### src/rtl/drip_valve_controller.sv
// drip_valve_controller: debounced, time-bounded drip valve driver with cooldown,
// abort on low level/disable, timeout fault and saturating drip-event counter.
module drip_valve_controller #(
  parameter int DEBOUNCE_CYCLES = 4,
  parameter int MIN_ON_CYCLES   = 8,
  parameter int MAX_ON_CYCLES   = 32,
  parameter int COOLDOWN_CYCLES = 16,
  parameter int CNT_W           = 8,
  parameter int EVENT_W         = 8
) (
  input  logic               clk_i,
  input  logic               rst_i,
  input  logic               enable_i,
  input  logic               drip_state_i,
  input  logic               low_level_indicator_i,
  input  logic               fault_clr_i,
  output logic               valve_open_o,
  output logic               cooldown_o,
  output logic               fault_timeout_o,
  output logic [EVENT_W-1:0] drip_count_o
);
  typedef enum logic [1:0] {IDLE, OPEN, COOLDOWN} state_t;
  localparam logic [CNT_W-1:0] DB_LAST = CNT_W'(DEBOUNCE_CYCLES - 1);
  localparam logic [CNT_W-1:0] ON_MIN  = CNT_W'(MIN_ON_CYCLES - 1);
  localparam logic [CNT_W-1:0] ON_MAX  = CNT_W'(MAX_ON_CYCLES - 1);
  localparam logic [CNT_W-1:0] CD_LAST = CNT_W'(COOLDOWN_CYCLES - 1);
  state_t             state_q, state_d;
  logic               req_db_q, req_db_d;
  logic [CNT_W-1:0]   db_cnt_q, db_cnt_d;
  logic [CNT_W-1:0]   cnt_q, cnt_d;
  logic [EVENT_W-1:0] count_q, count_d;
  logic               fault_q, fault_d;
  logic               valve_q, cool_q;
  logic               abort, timeout, done, leave;
  always_comb begin
    db_cnt_d = (drip_state_i == req_db_q || db_cnt_q == DB_LAST) ? '0 : db_cnt_q + 1'b1;
    req_db_d = (drip_state_i != req_db_q && db_cnt_q == DB_LAST) ? drip_state_i : req_db_q;
  end
  // One counter serves both the open-time and the cooldown phases.
  always_comb begin
    abort   = low_level_indicator_i || !enable_i;
    timeout = cnt_q == ON_MAX;
    done    = !req_db_q && cnt_q >= ON_MIN;
    leave   = state_q == OPEN && (abort || timeout || done);
    state_d = state_q;
    cnt_d   = cnt_q + 1'b1;
    if (state_q == IDLE) begin
      cnt_d = '0;
      if (req_db_q && enable_i && !low_level_indicator_i) state_d = OPEN;
    end else if (state_q == OPEN) begin
      if (leave) begin
        state_d = COOLDOWN;
        cnt_d   = '0;
      end
    end else if (cnt_q == CD_LAST) begin
      state_d = IDLE;
      cnt_d   = '0;
    end
    fault_d = (leave && !abort && timeout) || (fault_q && !fault_clr_i);
    count_d = (leave && count_q != '1) ? count_q + 1'b1 : count_q;
  end
  always_ff @(posedge clk_i or posedge rst_i) begin
    if (rst_i) begin
      state_q  <= IDLE;
      req_db_q <= 1'b0;
      db_cnt_q <= '0;
      cnt_q    <= '0;
      count_q  <= '0;
      fault_q  <= 1'b0;
      valve_q  <= 1'b0;
      cool_q   <= 1'b0;
    end else begin
      state_q  <= state_d;
      req_db_q <= req_db_d;
      db_cnt_q <= db_cnt_d;
      cnt_q    <= cnt_d;
      count_q  <= count_d;
      fault_q  <= fault_d;
      valve_q  <= state_d == OPEN;
      cool_q   <= state_d == COOLDOWN;
    end
  end
  assign valve_open_o    = valve_q;
  assign cooldown_o      = cool_q;
  assign fault_timeout_o = fault_q;
  assign drip_count_o    = count_q;
endmodule

### config.mk
export PLATFORM = ihp-sg13g2
export DESIGN_NAME = drip_valve_controller
export DESIGN_NICKNAME = d
export VERILOG_FILES = /design/src/rtl/drip_valve_controller.sv
export SDC_FILE = /design/constraint.sdc
export NUM_CORES = 1
export LEC_CHECK = 0
export ABC_AREA = 1
export BUFFER_PORTS_ARGS = -buffer_cell sg13g2_buf_4
export CAP_MARGIN = 20
export CORE_MARGIN = 18
export CORE_UTILIZATION = 61
export CTS_CLUSTER_DIAMETER = 30
export DETAILED_ROUTE_END_ITERATION = 7
export GPL_TIMING_DRIVEN = 1
export PLACE_DENSITY = 0.85
export SETUP_SLACK_MARGIN = 0.15
export SLEW_MARGIN = 30
export SYNTH_ARGS = -nofsm -noshare
export SYNTH_HDL_FRONTEND = slang
export SYNTH_SLANG_ARGS = --single-unit
### constraint.sdc
create_clock -name clk_i -period 1.75 [get_ports clk_i]
set_clock_uncertainty 0.1 [all_clocks]
set_input_delay 0.2625 -clock clk_i [delete_from_list [all_inputs] [get_ports clk_i]]
set_output_delay 0.2625 -clock clk_i [all_outputs]
set_load 0.1 [all_outputs]
# Word-level counts from Yosys, hierarchy flattened
# Index checks and enable logic that the tools add are counted.
# word_totals
regBits	30
inputBits	6
out_inout_bits	11
word_cells	51
# op_classes
n_addsub	3
order_cmp	1
eq_ne	9
n_mux	10
reduce_logical	20
# ops
op	count
2-to-1 mux 8 bit	5
adder 8 x 1 -> 8 bit (second input constant)	3
2-to-1 mux 2 bit	5
logical AND 1 bit	9
equality test 8 x 2 -> 1 bit (second input constant)	1
equality test 8 x 4 -> 1 bit (second input constant)	1
equality test 8 x 5 -> 1 bit (second input constant)	1
>= comparator 8 x 3 -> 1 bit (second input constant)	1
inequality test 8 bit (second input constant)	1
logical NOT 1 bit	5
logical OR 1 bit	5
equality test 2 x 1 -> 1 bit (second input constant)	2
equality test 2 bit (second input constant)	1
logical NOT 2 bit	1
equality test 1 bit	1
inequality test 1 bit	1

# Logic depth before layout (Yosys ltp)
# Gate-level depths: netlist of run 1.
# logic_depth
word_depth	9
ltp_mapped	11
ltp_nobuf	9

# Worst setup path before layout of run 1
# No wires, ideal clock.
# synth_path
path_type	flip-flop to flip-flop
from	register count_q[0] (netlist: drip_count_o[0])
to	register count_q[5] (netlist: drip_count_o[5])
setup_time_ns	0.120
arrival_ns	1.359
t_required_ns	1.530
slack_ns	0.171
path_stages_with_launch	8
path_buffers	1
period_less_slack_ns	1.579
path_cell_list	dfrbpq_1 -> nand3_1 -> nor3_1 -> nand4_1 -> buf_2 -> nand3_1 -> nand2_1 -> nand2_1
# synth_via
elab_chain_len	2
word_cells_on_any_way	3
classes_between	add/sub: 1; eq/ne: 1; reduce/logical: 1
# synth_rtl
element	line	rtl
start, declared	31	logic [EVENT_W-1:0] count_q, count_d;
start signal, assigned	77	count_q <= count_d;
parallel branches: the longest is 2 deep, another holds adder 8 x 1 -> 8 bit	n/a	
# Parallel ways; which one is timed is not known.
# A chain may end at the register's enable or synchronous reset.

# Final worst setup path of run 1
# layout_path
from	register cnt_q[0]
to	register count_q[0] (netlist: drip_count_o[0])
# layout_via
elab_chain_len	5
word_cells_on_any_way	7
classes_between	order compare: 1; eq/ne: 1; reduce/logical: 5
# layout_rtl
element	line	rtl
start, declared	30	logic [CNT_W-1:0] cnt_q, cnt_d;
start signal, assigned	76	cnt_q <= cnt_d;
>= comparator 8 x 3 -> 1 bit / equality test 8 x 5 -> 1 bit (equally long branches)	43, 42	
logical AND 1 bit / logical OR 1 bit (equally long branches)	43, 44	
logical OR 1 bit (*)	44	leave = state_q == OPEN && (abort || timeout || done);
logical AND 1 bit (*)	44	
logical AND 1 bit (*)	60	count_d = (leave && count_q != '1) ? count_q + 1'b1 : count_q;
# Mark *: on every way between the ends. The rest lies on a longest branch, timed or not.

==> impl_metrics.yaml, run 1 <==
logic_synthesis:
  synth_seq_area_share_pct: 55.3
  synth.cell_area_um2: 2660
  ys_ff_latch: 30
  syn_inst: 170
  ys_warn_count: 1
  avgSynthCellArea_um2: 15.6
  synthesis.nets: 176
  synth.distinct_cells: 20
finish:
  final_cells: 200
  final_util_pct: 70.7
  layout_commonest_cell: "nand2_1"
  synthToLayoutAreaGrowth_pct: 12.3
  final_nets: 206
  antenna_cells: 0
  final_cell_mix: "nand2_1 (32), dfrbpq_1 (30), nor2_1 (27)"
  ff_latch_area_um2: 1470
  multiInputGateArea_um2: 1030
  fillers: 196
  drive_gt1_share_pct: 13.5
timing:
  slew_headroom_pct: 85.2
  layout_setup_ws_ns: 0.395
  period_minus_slack_ns: 1.35
  rsz0062_at_grt: "false"
  finalSetupTns_ns: 0
  drv_fanout: 0
  tightest_slew_ns: 0.370
  slew_violations: 0
  fin_crit_sh_pct: 77.4
  finalSetupViolations: 0
  max_freq_mhz: 738
  hold_viol: 0
global_route:
  grt_first_pass_wirelength_mm: 6.93
  overflow: 0
  grt_start_max_net_pins: 9
  antenna_found_initial: 0
  grt_pass1_vias: 1189
  track_usage_pct: 6.10
floorplan:
  io_pins: 17
  dieArea_um2: 10400
  die_w_um: 102
  die_height_um: 102
  rows: 17
  start_util_pct: 62.9
  coreArea_um2: 4230
  nWellTaps: 0
pwr:
  p_per_area_nw_per_um2: 654
  power.share.sequential_pct: 61.5
  p_sw_share_pct: 29.1
  p_leak_nw: 93.1
  p_int_w: 0.00138
  pwr-share-clk_pct: 13.1
  vdd_ir_drop_max_uv: 5320
  p_switching_w: 0.000569
  total_power_w: 0.00195
  combPwrFrac_pct: 25.4
clocking:
  clk_latency_ns: 0.23
  hold_buffers: 0
  cts_resized: 0
  cts_buffers: 9
  tritoncts_num_sinks: 30
  cts_setup_buffers: 0
  cts_root_buf: "buf_2"
  clk_pin_slew_ns: 0.05
  cts_htree_levels: 3
  clockBufferDepth: 2
  cts_tree: "built"
place:
  dp_slack_ns: 0.418
  dp.cells: 189
  hpwl_mm: 3.12
  gp_congestion: 0.475
  io_buffers: 16
worst_setup_path:
  cp_max_fo: 7
  crit_slowest_cell: "nand3_1"
  crit_type: "reg2reg"
  cp_slowest_stage_delay_ns: 0.27
  cp_cell_sequence: "nand2_2 -> nor3_2 -> nand3b_1 -> nand3_1 -> nand3_1 -> nand2_1 -> nand2_1"
  cp-start-kind: "register"
  crit_arrival_ns: 1.37
  crit_family: "simple AND/OR/NAND/NOR gates"
  end_kind: "register"
  worst_ep_required_time_ns: 1.76
  cp.buffers_inverters: 0
detailed_routing:
  wl_mm: 4.01
  vias: 1183
  wl_metal2_mm: 2.24
  metal4_length_um: 166
  wl_per_cell_um: 20.1
  wl_metal3_mm: 1.58
  drc: 0
  vias_per_cell: 5.92
  final_antenna_net_count: 0
  drtIter0Drc: 104
  drt_pass1_iterations: 4
flow_run:
  cap_viol_max_count: 0
run_status:
  status: "finished, final reports clean"
hold_path:
  hp-class: "in2reg"
==> routing by layer <==
| layer | GRT usage (%) | part of all wire [%] |
|---|---|---|
| Metal2 | 17.8 | 56 |
| Metal3 | 7.81 | 39 |
| Metal5 | 0 | 0.60 |
| Metal4 | 0.280 | 4.1 |
==> layout make-up <==
| cell class | instances | area share (%) |
|---|---|---|
| Clock buffer | 9 | 2.73 |
| Clock inverter | 2 | 0.365 |
| Inverter | 21 | 3.83 |
| Multi-Input combinational cell | 115 | 34.4 |
| Sequential cell | 30 | 49.2 |
| Timing Repair Buffer | 23 | 9.48 |
==> sequential cells by signal (all words and copies together) (netlist names) <==
signal and count:
cnt_q 8, cooldown_o 1, db_cnt_q 8, drip_count_o 8, fault_timeout_o 1, req_db_q 1
state_q 2, valve_open_o 1
==> worst paths after layout <==
| path | start | cells past startpoint | slack (ns) | to |
|---|---|---|---|---|
| worst max-delay path | cnt_q[0] | 7 | 0.40 | drip_count_o[0] |
| max in group asynchronous | rst_i | 3 | 1.05 | db_cnt_q[5] |
| worst min-delay path | drip_state_i | 3 | 0.12 | req_db_q |
| worst max register to register | cnt_q[0] | 7 | 0.40 | drip_count_o[0] |
| worst min register to register | db_cnt_q[0] | 1 | 0.18 | db_cnt_q[0] |
| min in group asynchronous | rst_i | 2 | 0.21 | cnt_q[7] |
==> kinds of logic after synthesis <==
logic type                count (synthesis)  synth area share, %
and+or+nand+nor                          97                 30.2
xor gates and xnor gates                 11                 6.00
AOI/OAI and AO/OA                         7                 2.39
buffers and inverters                    25                 6.14
DFF                                      30                 55.3
==> cells in the mapped netlist <==
master	count	area, um^2
dfrbpq_1	30	1470
inv_1	21	114
buf_2	2	18.1
nand3b_1	1	12.7
nand2b_1	2	18.1
nor3_1	11	99.8
xnor2_1	7	102
nor2b_1	6	54.4
buf_8	1	23.6
nand4_1	9	98.0
nor4_1	1	10.9
nand2_1	32	232
a21oi_1	3	27.2
nor2_1	27	196
buf_1	1	7.26
xor2_1	4	58.1
o21ai_1	4	36.3
nand3_1	6	54.4
nor3_2	1	16.3
nand2_2	1	10.9
==> worst reg2reg max path: cells and delay by family (launching register included) <==
kind,cells,stage delay (ns)
flops,1,0.21
simple gates,7,0.93
==> metrics by stage <==
stage	cell area (um^2)	hold WS, ns
finish	2990	0.115
global route	2990	0.109
detailed placement	2890	0.166
floorplan	2660	0.146
global placement	2890	0.157
CTS	2990	0.105
==> power groups by stage <==
| stage | logic (W) | registers (W) | clock network, W |
|---|---|---|---|
| after global placement | 0.000483 | 0.00120 | 0 |
| after global routing | 0.000541 | 0.00121 | 0.000295 |
| after CTS | 0.000500 | 0.00120 | 0.000265 |
| final | 0.000496 | 0.00120 | 0.000256 |
| after detailed placement | 0.000497 | 0.00121 | 0 |
| after floorplan | 0.000227 | 0.00136 | 0 |
Note: power is estimated with default switching activity, not from simulation.
==> inputs of run 2 (changes only) <==
CORE_UTILIZATION = 57   (was 61)
PLACE_DENSITY = 0.8   (was 0.85)
clock period = 1.3 ns   (was 1.75 ns; I/O delays follow)
==> impl_metrics.yaml, run 2 (same netlist as run 1, synthesis figures left out) <==
detailed_routing:
  wl_per_cell_um: 20.6
  drc: 0
  drt_pass1_iterations: 4
  wl_mm: 4.70
  final_antenna_net_count: 0
  vias: 1277
  vias_per_cell: 5.60
  drtIter0Drc: 73
worst_setup_path:
  crit_arrival_ns: 1.22
  crit_end: "drip_count_o[4]"
  r2r-start: "cnt_q[0]"
  end_kind: "register"
  crit_type: "reg2reg"
  cp-start-kind: "register"
  r2r_cells: 8
  worst_ep_required_time_ns: 1.31
  rr_endpoint: "drip_count_o[4]"
  cp-startpoint: "cnt_q[0]"
  cp_max_fo: 7
  r2r_slack_ns: 0.1
timing:
  slew_violations: 0
  tightest_slew_ns: 0.235
  rsz0062_at_grt: "true"
  period_minus_slack_ns: 1.20
  fin_crit_sh_pct: 92.4
  slew_headroom_pct: 90.6
  max_freq_mhz: 833
  hold_viol: 0
  finalSetupTns_ns: 0
  drv_fanout: 0
  finalSetupViolations: 0
clocking:
  clk_pin_slew_ns: 0.06
  cts_htree_levels: 3
  tritoncts_num_sinks: 30
  clk_latency_ns: 0.24
  cts_root_buf: "buf_2"
  hold_buffers: 0
  cts_tree: "built"
  cts_buffers: 9
  clockBufferDepth: 2
finish:
  final_cells: 228
  synthToLayoutAreaGrowth_pct: 26.0
  drive_gt1_share_pct: 32.5
  layout_commonest_cell: "buf_1"
  final_nets: 229
  antenna_cells: 0
  fillers: 178
  final_cell_mix: "buf_1 (29), inv_1 (21), dfrbpq_1 (21)"
floorplan:
  nWellTaps: 0
  rows: 17
  start_util_pct: 61.2
  die_w_um: 104
  dieArea_um2: 10900
  io_pins: 17
  die_height_um: 104
  coreArea_um2: 4350
place:
  io_buffers: 16
  gp_congestion: 0.451
  dp.cells: 197
  hpwl_mm: 3.10
global_route:
  overflow: 0
  track_usage_pct: 6.58
  grt_first_pass_wirelength_mm: 7.75
  grt_pass1_vias: 1250
  grt_start_max_net_pins: 9
  antenna_found_initial: 0
flow_run:
  cap_viol_max_count: 0
pwr:
  pwr-share-clk_pct: 14.3
  p_leak_nw: 85.3
  p_per_area_nw_per_um2: 847
  vdd_ir_drop_max_uv: 11000
  p_int_w: 0.00200
  power.share.sequential_pct: 57.7
  p_sw_share_pct: 29.7
  p_switching_w: 0.000842
  combPwrFrac_pct: 28.1
hold_path:
  holdPathStages: 3
  hp-class: "in2reg"
run_status:
  status: "finished, final reports clean"
run 2: how the worst min path moves through the flow:
stage	slack (ns)	from	end
5_1_grt	0.01	drip_state_i	req_db_q
3_3_place_gp	0.16	db_cnt_q[0]	db_cnt_q[0]
3_5_place_dp	0.17	db_cnt_q[0]	db_cnt_q[0]
4_1_cts	0.03	drip_state_i	req_db_q
6_report	0.04	drip_state_i	req_db_q
2_1_floorplan	0.15	db_cnt_q[0]	db_cnt_q[0]
run 2: power by group through the flow:
stage / clock network [W] / logic (W) / registers (W)
final: 0.000405 / 0.000796 / 0.00164
after global routing: 0.000462 / 0.000854 / 0.00165
after CTS: 0.000407 / 0.000734 / 0.00162
after detailed placement: 0 / 0.000677 / 0.00164
after global placement: 0 / 0.000659 / 0.00163
after floorplan: 0 / 0.000304 / 0.00184
run 2: cell type report:
| type | instances | area [um^2] | share of cell area, % |
|---|---|---|---|
| clock inverter | 2 | 10.9 | 0.325 |
| inverter | 21 | 118 | 3.52 |
| clock buffer | 14 | 118 | 3.52 |
| timing repair buffer | 46 | 472 | 14.1 |
| multi-input combinational | 115 | 1150 | 34.2 |
| sequential | 30 | 1490 | 44.3 |
run 2: metrics by stage:
stage          power (W)  cell area [um^2]  util (%)  hold slack (ns)  worst slack, ns
6_report         0.00284              3350      77.1           0.0374           0.0989
3_5_place_dp     0.00232              2970      68.3            0.166           0.0415
5_1_grt          0.00297              3350      77.1           0.0102          -0.0124
3_3_place_gp     0.00229              2960      68.1            0.156            0.110
2_1_floorplan    0.00214              2680         -            0.146          -0.0177
4_1_cts          0.00277              3220      74.0           0.0277            0.133
run 2: metal layers:
metal	vias up	wire length, um	global-route usage, %
Metal1	675	-	-
Metal3	36	1770	8.55
Metal2	564	2680	19.0
Metal5	-	6	0
Metal4	2	240	0.180
run 2: worst max-delay path, stage by stage (launching register included):
cell and delay, ns:
dfrbpq_2 0.20, nand2_2 0.07, nor3_2 0.09, nand3b_1 0.15, nand3_1 0.12, nand3_1 0.12
buf_4 0.13, nand2_1 0.04, nand2_1 0.04
run 2: timing repair:
item | CTS | global route
endpoints found under the hold margin | 0 | 0
gates resized for setup | 13 | 28
endpoints found under the setup margin | 21 | 24
pin swaps | 4 | 6
setup buffers | 11 | 4
==> inputs of run 3 (changes only) <==
ABC_AREA = 0   (was 1)
CORE_UTILIZATION = 56   (was 57)
PLACE_DENSITY = not set   (was 0.8)
PLACE_DENSITY_LB_ADDON = 0.1   (was not set)
SETUP_SLACK_MARGIN = 0.05   (was 0.15)
==> impl_metrics.yaml, run 3 <==
run_status:
  status: "finished, final reports clean"
logic_synthesis:
  syn_inst: 136
  yosysMostFrequentCell: "dfrbpq_1"
  synthesis.nets: 142
  synth_seq_area_share_pct: 58.1
  synth_area_leader_cell: "dfrbpq_1"
  netlist_top_cells_area: "dfrbpq_1 (58%), xnor2_1 (6.9%), nor2_1 (5.7%)"
  synth.cell_area_um2: 2530
  synth.distinct_cells: 24
  synth_commonest_cells: "dfrbpq_1 (30), nor2_1 (20), xnor2_1 (12)"
  avgSynthCellArea_um2: 18.6
  ys_ff_latch: 30
  ys_warn_count: 1
  yosysTopAreaCellShare_pct: 58.1
  synth_ff_type: "dfrbpq_1"
detailed_routing:
  drc: 0
  vias: 1131
  wl_metal3_mm: 1.76
  metal4_length_um: 164
  final_antenna_net_count: 0
  wl_mm: 4.11
  vias_per_cell: 5.83
  wl_per_cell_um: 21.2
  drt_pass1_iterations: 4
  wl_metal2_mm: 2.19
  drtIter0Drc: 60
pwr:
  combPwrFrac_pct: 26.7
  p_sw_share_pct: 28.9
  p_per_area_nw_per_um2: 899
  power.share.sequential_pct: 59.0
  pwr-share-clk_pct: 14.3
  p_int_w: 0.00200
  vdd_ir_drop_max_uv: 9050
  p_leak_nw: 92.2
  total_power_w: 0.00281
  p_switching_w: 0.000813
floorplan:
  dieArea_um2: 10700
  nWellTaps: 0
  die_height_um: 103
  start_util_pct: 59.0
  rows: 17
  io_pins: 17
  die_w_um: 103
  coreArea_um2: 4290
global_route:
  grt_pass1_vias: 1175
  antenna_found_initial: 0
  metal2_usage_pct: 16.1
  grt_first_pass_wirelength_mm: 6.80
  use_metal4_pct: 0.185
  busiest_layer: "Metal2"
  track_usage_pct: 5.95
  grt_start_max_net_pins: 9
  use_metal3_pct: 8.59
  overflow: 0
finish:
  antenna_cells: 0
  design_area_um2: 3130
  layout_commonest_cell: "buf_1"
  synthToLayoutAreaGrowth_pct: 23.6
  final_nets: 195
  drive_gt1_share_pct: 21.1
  final_cell_mix: "buf_1 (29), dfrbpq_1 (23), nor2_1 (19)"
timing:
  period_minus_slack_ns: 1.29
  hold_viol: 0
  drv_fanout: 0
  slew_headroom_pct: 90.9
  layout_setup_ws_ns: 0.00837
  slew_violations: 0
  rsz0062_at_grt: "true"
  timing.hold.ws_ns: 0.0616
  max_freq_mhz: 774
  finalSetupViolations: 0
  fin_crit_sh_pct: 99.4
  tightest_slew_ns: 0.227
hold_path:
  hp-class: "in2reg"
  min_from: "drip_state_i"
  holdPathStages: 2
  holdPathEnd: "req_db_q"
clocking:
  cts_tree: "built"
  cts_htree_levels: 3
  tritoncts_num_sinks: 30
  clk_pin_slew_ns: 0.06
  cts_buffers: 9
  cts_root_buf: "buf_2"
  clk_latency_ns: 0.24
  clockBufferDepth: 2
place:
  dp_slack_ns: -0.0253
  io_buffers: 16
  placed_area_um2: 2880
  gp_congestion: 0.490
  hpwl_mm: 2.95
worst_setup_path:
  crit_arrival_ns: 1.32
  cp-start-kind: "register"
  end_kind: "register"
  r2r_slack_ns: 0.008
  r2r-start: "cnt_q[2]"
  r2r_cells: 7
  crit_type: "reg2reg"
  rr_endpoint: "drip_count_o[6]"
  worst_ep_required_time_ns: 1.33
  cp_max_fo: 7
flow_run:
  cap_viol_max_count: 0
==> run 3: metal layers <==
metal / vias up / part of all wire, %
Metal5: - / 0
Metal4: 0 / 4.0
Metal3: 25 / 43
Metal2: 515 / 53
Metal1: 591 / -
==> run 3: worst max-delay path by stage <==
| stage | from | to | slack [ns] | depth (start not counted) |
|---|---|---|---|---|
| 4_1_cts | cnt_q[1] | drip_count_o[4] | 0.02 | 6 |
| 5_1_grt | cnt_q[0] | drip_count_o[6] | -0.07 | 7 |
| 6_report | cnt_q[2] | drip_count_o[6] | 0.008 | 7 |
| 3_3_place_gp | cnt_q[4] | cnt_q[3] | 0.006 | 6 |
| 2_1_floorplan | drip_count_o[0] | drip_count_o[1] | 0.03 | 5 |
| 3_5_place_dp | cnt_q[2] | drip_count_o[5] | -0.03 | 6 |
==> run 3: cell families after synthesis <==
kind of cell	after synthesis	share of synthesized area, %
AOI/OAI and AO/OA	9	3.80
xor gates and xnor gates	20	11.5
buffers and inverters	9	2.37
DFF	30	58.1
muxes	1	0.717
and+or+nand+nor	67	23.5
==> run 3: layout make-up <==
class / count / area, um^2
Clock buffer: 14 / 118
Clock inverter: 2 / 10.9
Fill cell: 188 / 1160
Inverter: 7 / 38.1
Multi-Input combinational cell: 97 / 1020
Sequential cell: 30 / 1480
Timing Repair Buffer: 44 / 455
==> run 3: critical path, cell delays in order (launching register included) <==
cell	delay, ns
dfrbpq_1	0.20
nand3_1	0.11
a21o_1	0.15
a221oi_1	0.18
buf_2	0.16
buf_1	0.10
nand4_1	0.11
nor2b_1	0.09
==> run 3: power groups by stage <==
stage	Sequential, W	Clock, W	Combinational [W]
finish	0.00166	0.000402	0.000752
detailed placement	0.00167	0	0.000718
global route	0.00167	0.000459	0.000817
CTS	0.00165	0.000413	0.000740
global placement	0.00166	0	0.000704
floorplan	0.00189	0	0.000271
==> run 3: what timing repair did <==
action | in CTS | in global routing
endpoints found under the hold margin | 0 | 1
pin swaps | 6 | 12
gates resized for setup | 2 | 4
setup buffers | 7 | 9
hold buffers | 0 | 1
setup endpoints to repair | 12 | 19
==> run 3: metrics by stage <==
step	utilization [%]	cells	setup TNS, ns
6_report	72.9	194	0
5_1_grt	72.9	194	-0.291
4_1_cts	71.7	190	0
3_5_place_dp	67.2	167	-0.160
3_3_place_gp	67.2	167	0
2_1_floorplan	-	136	0
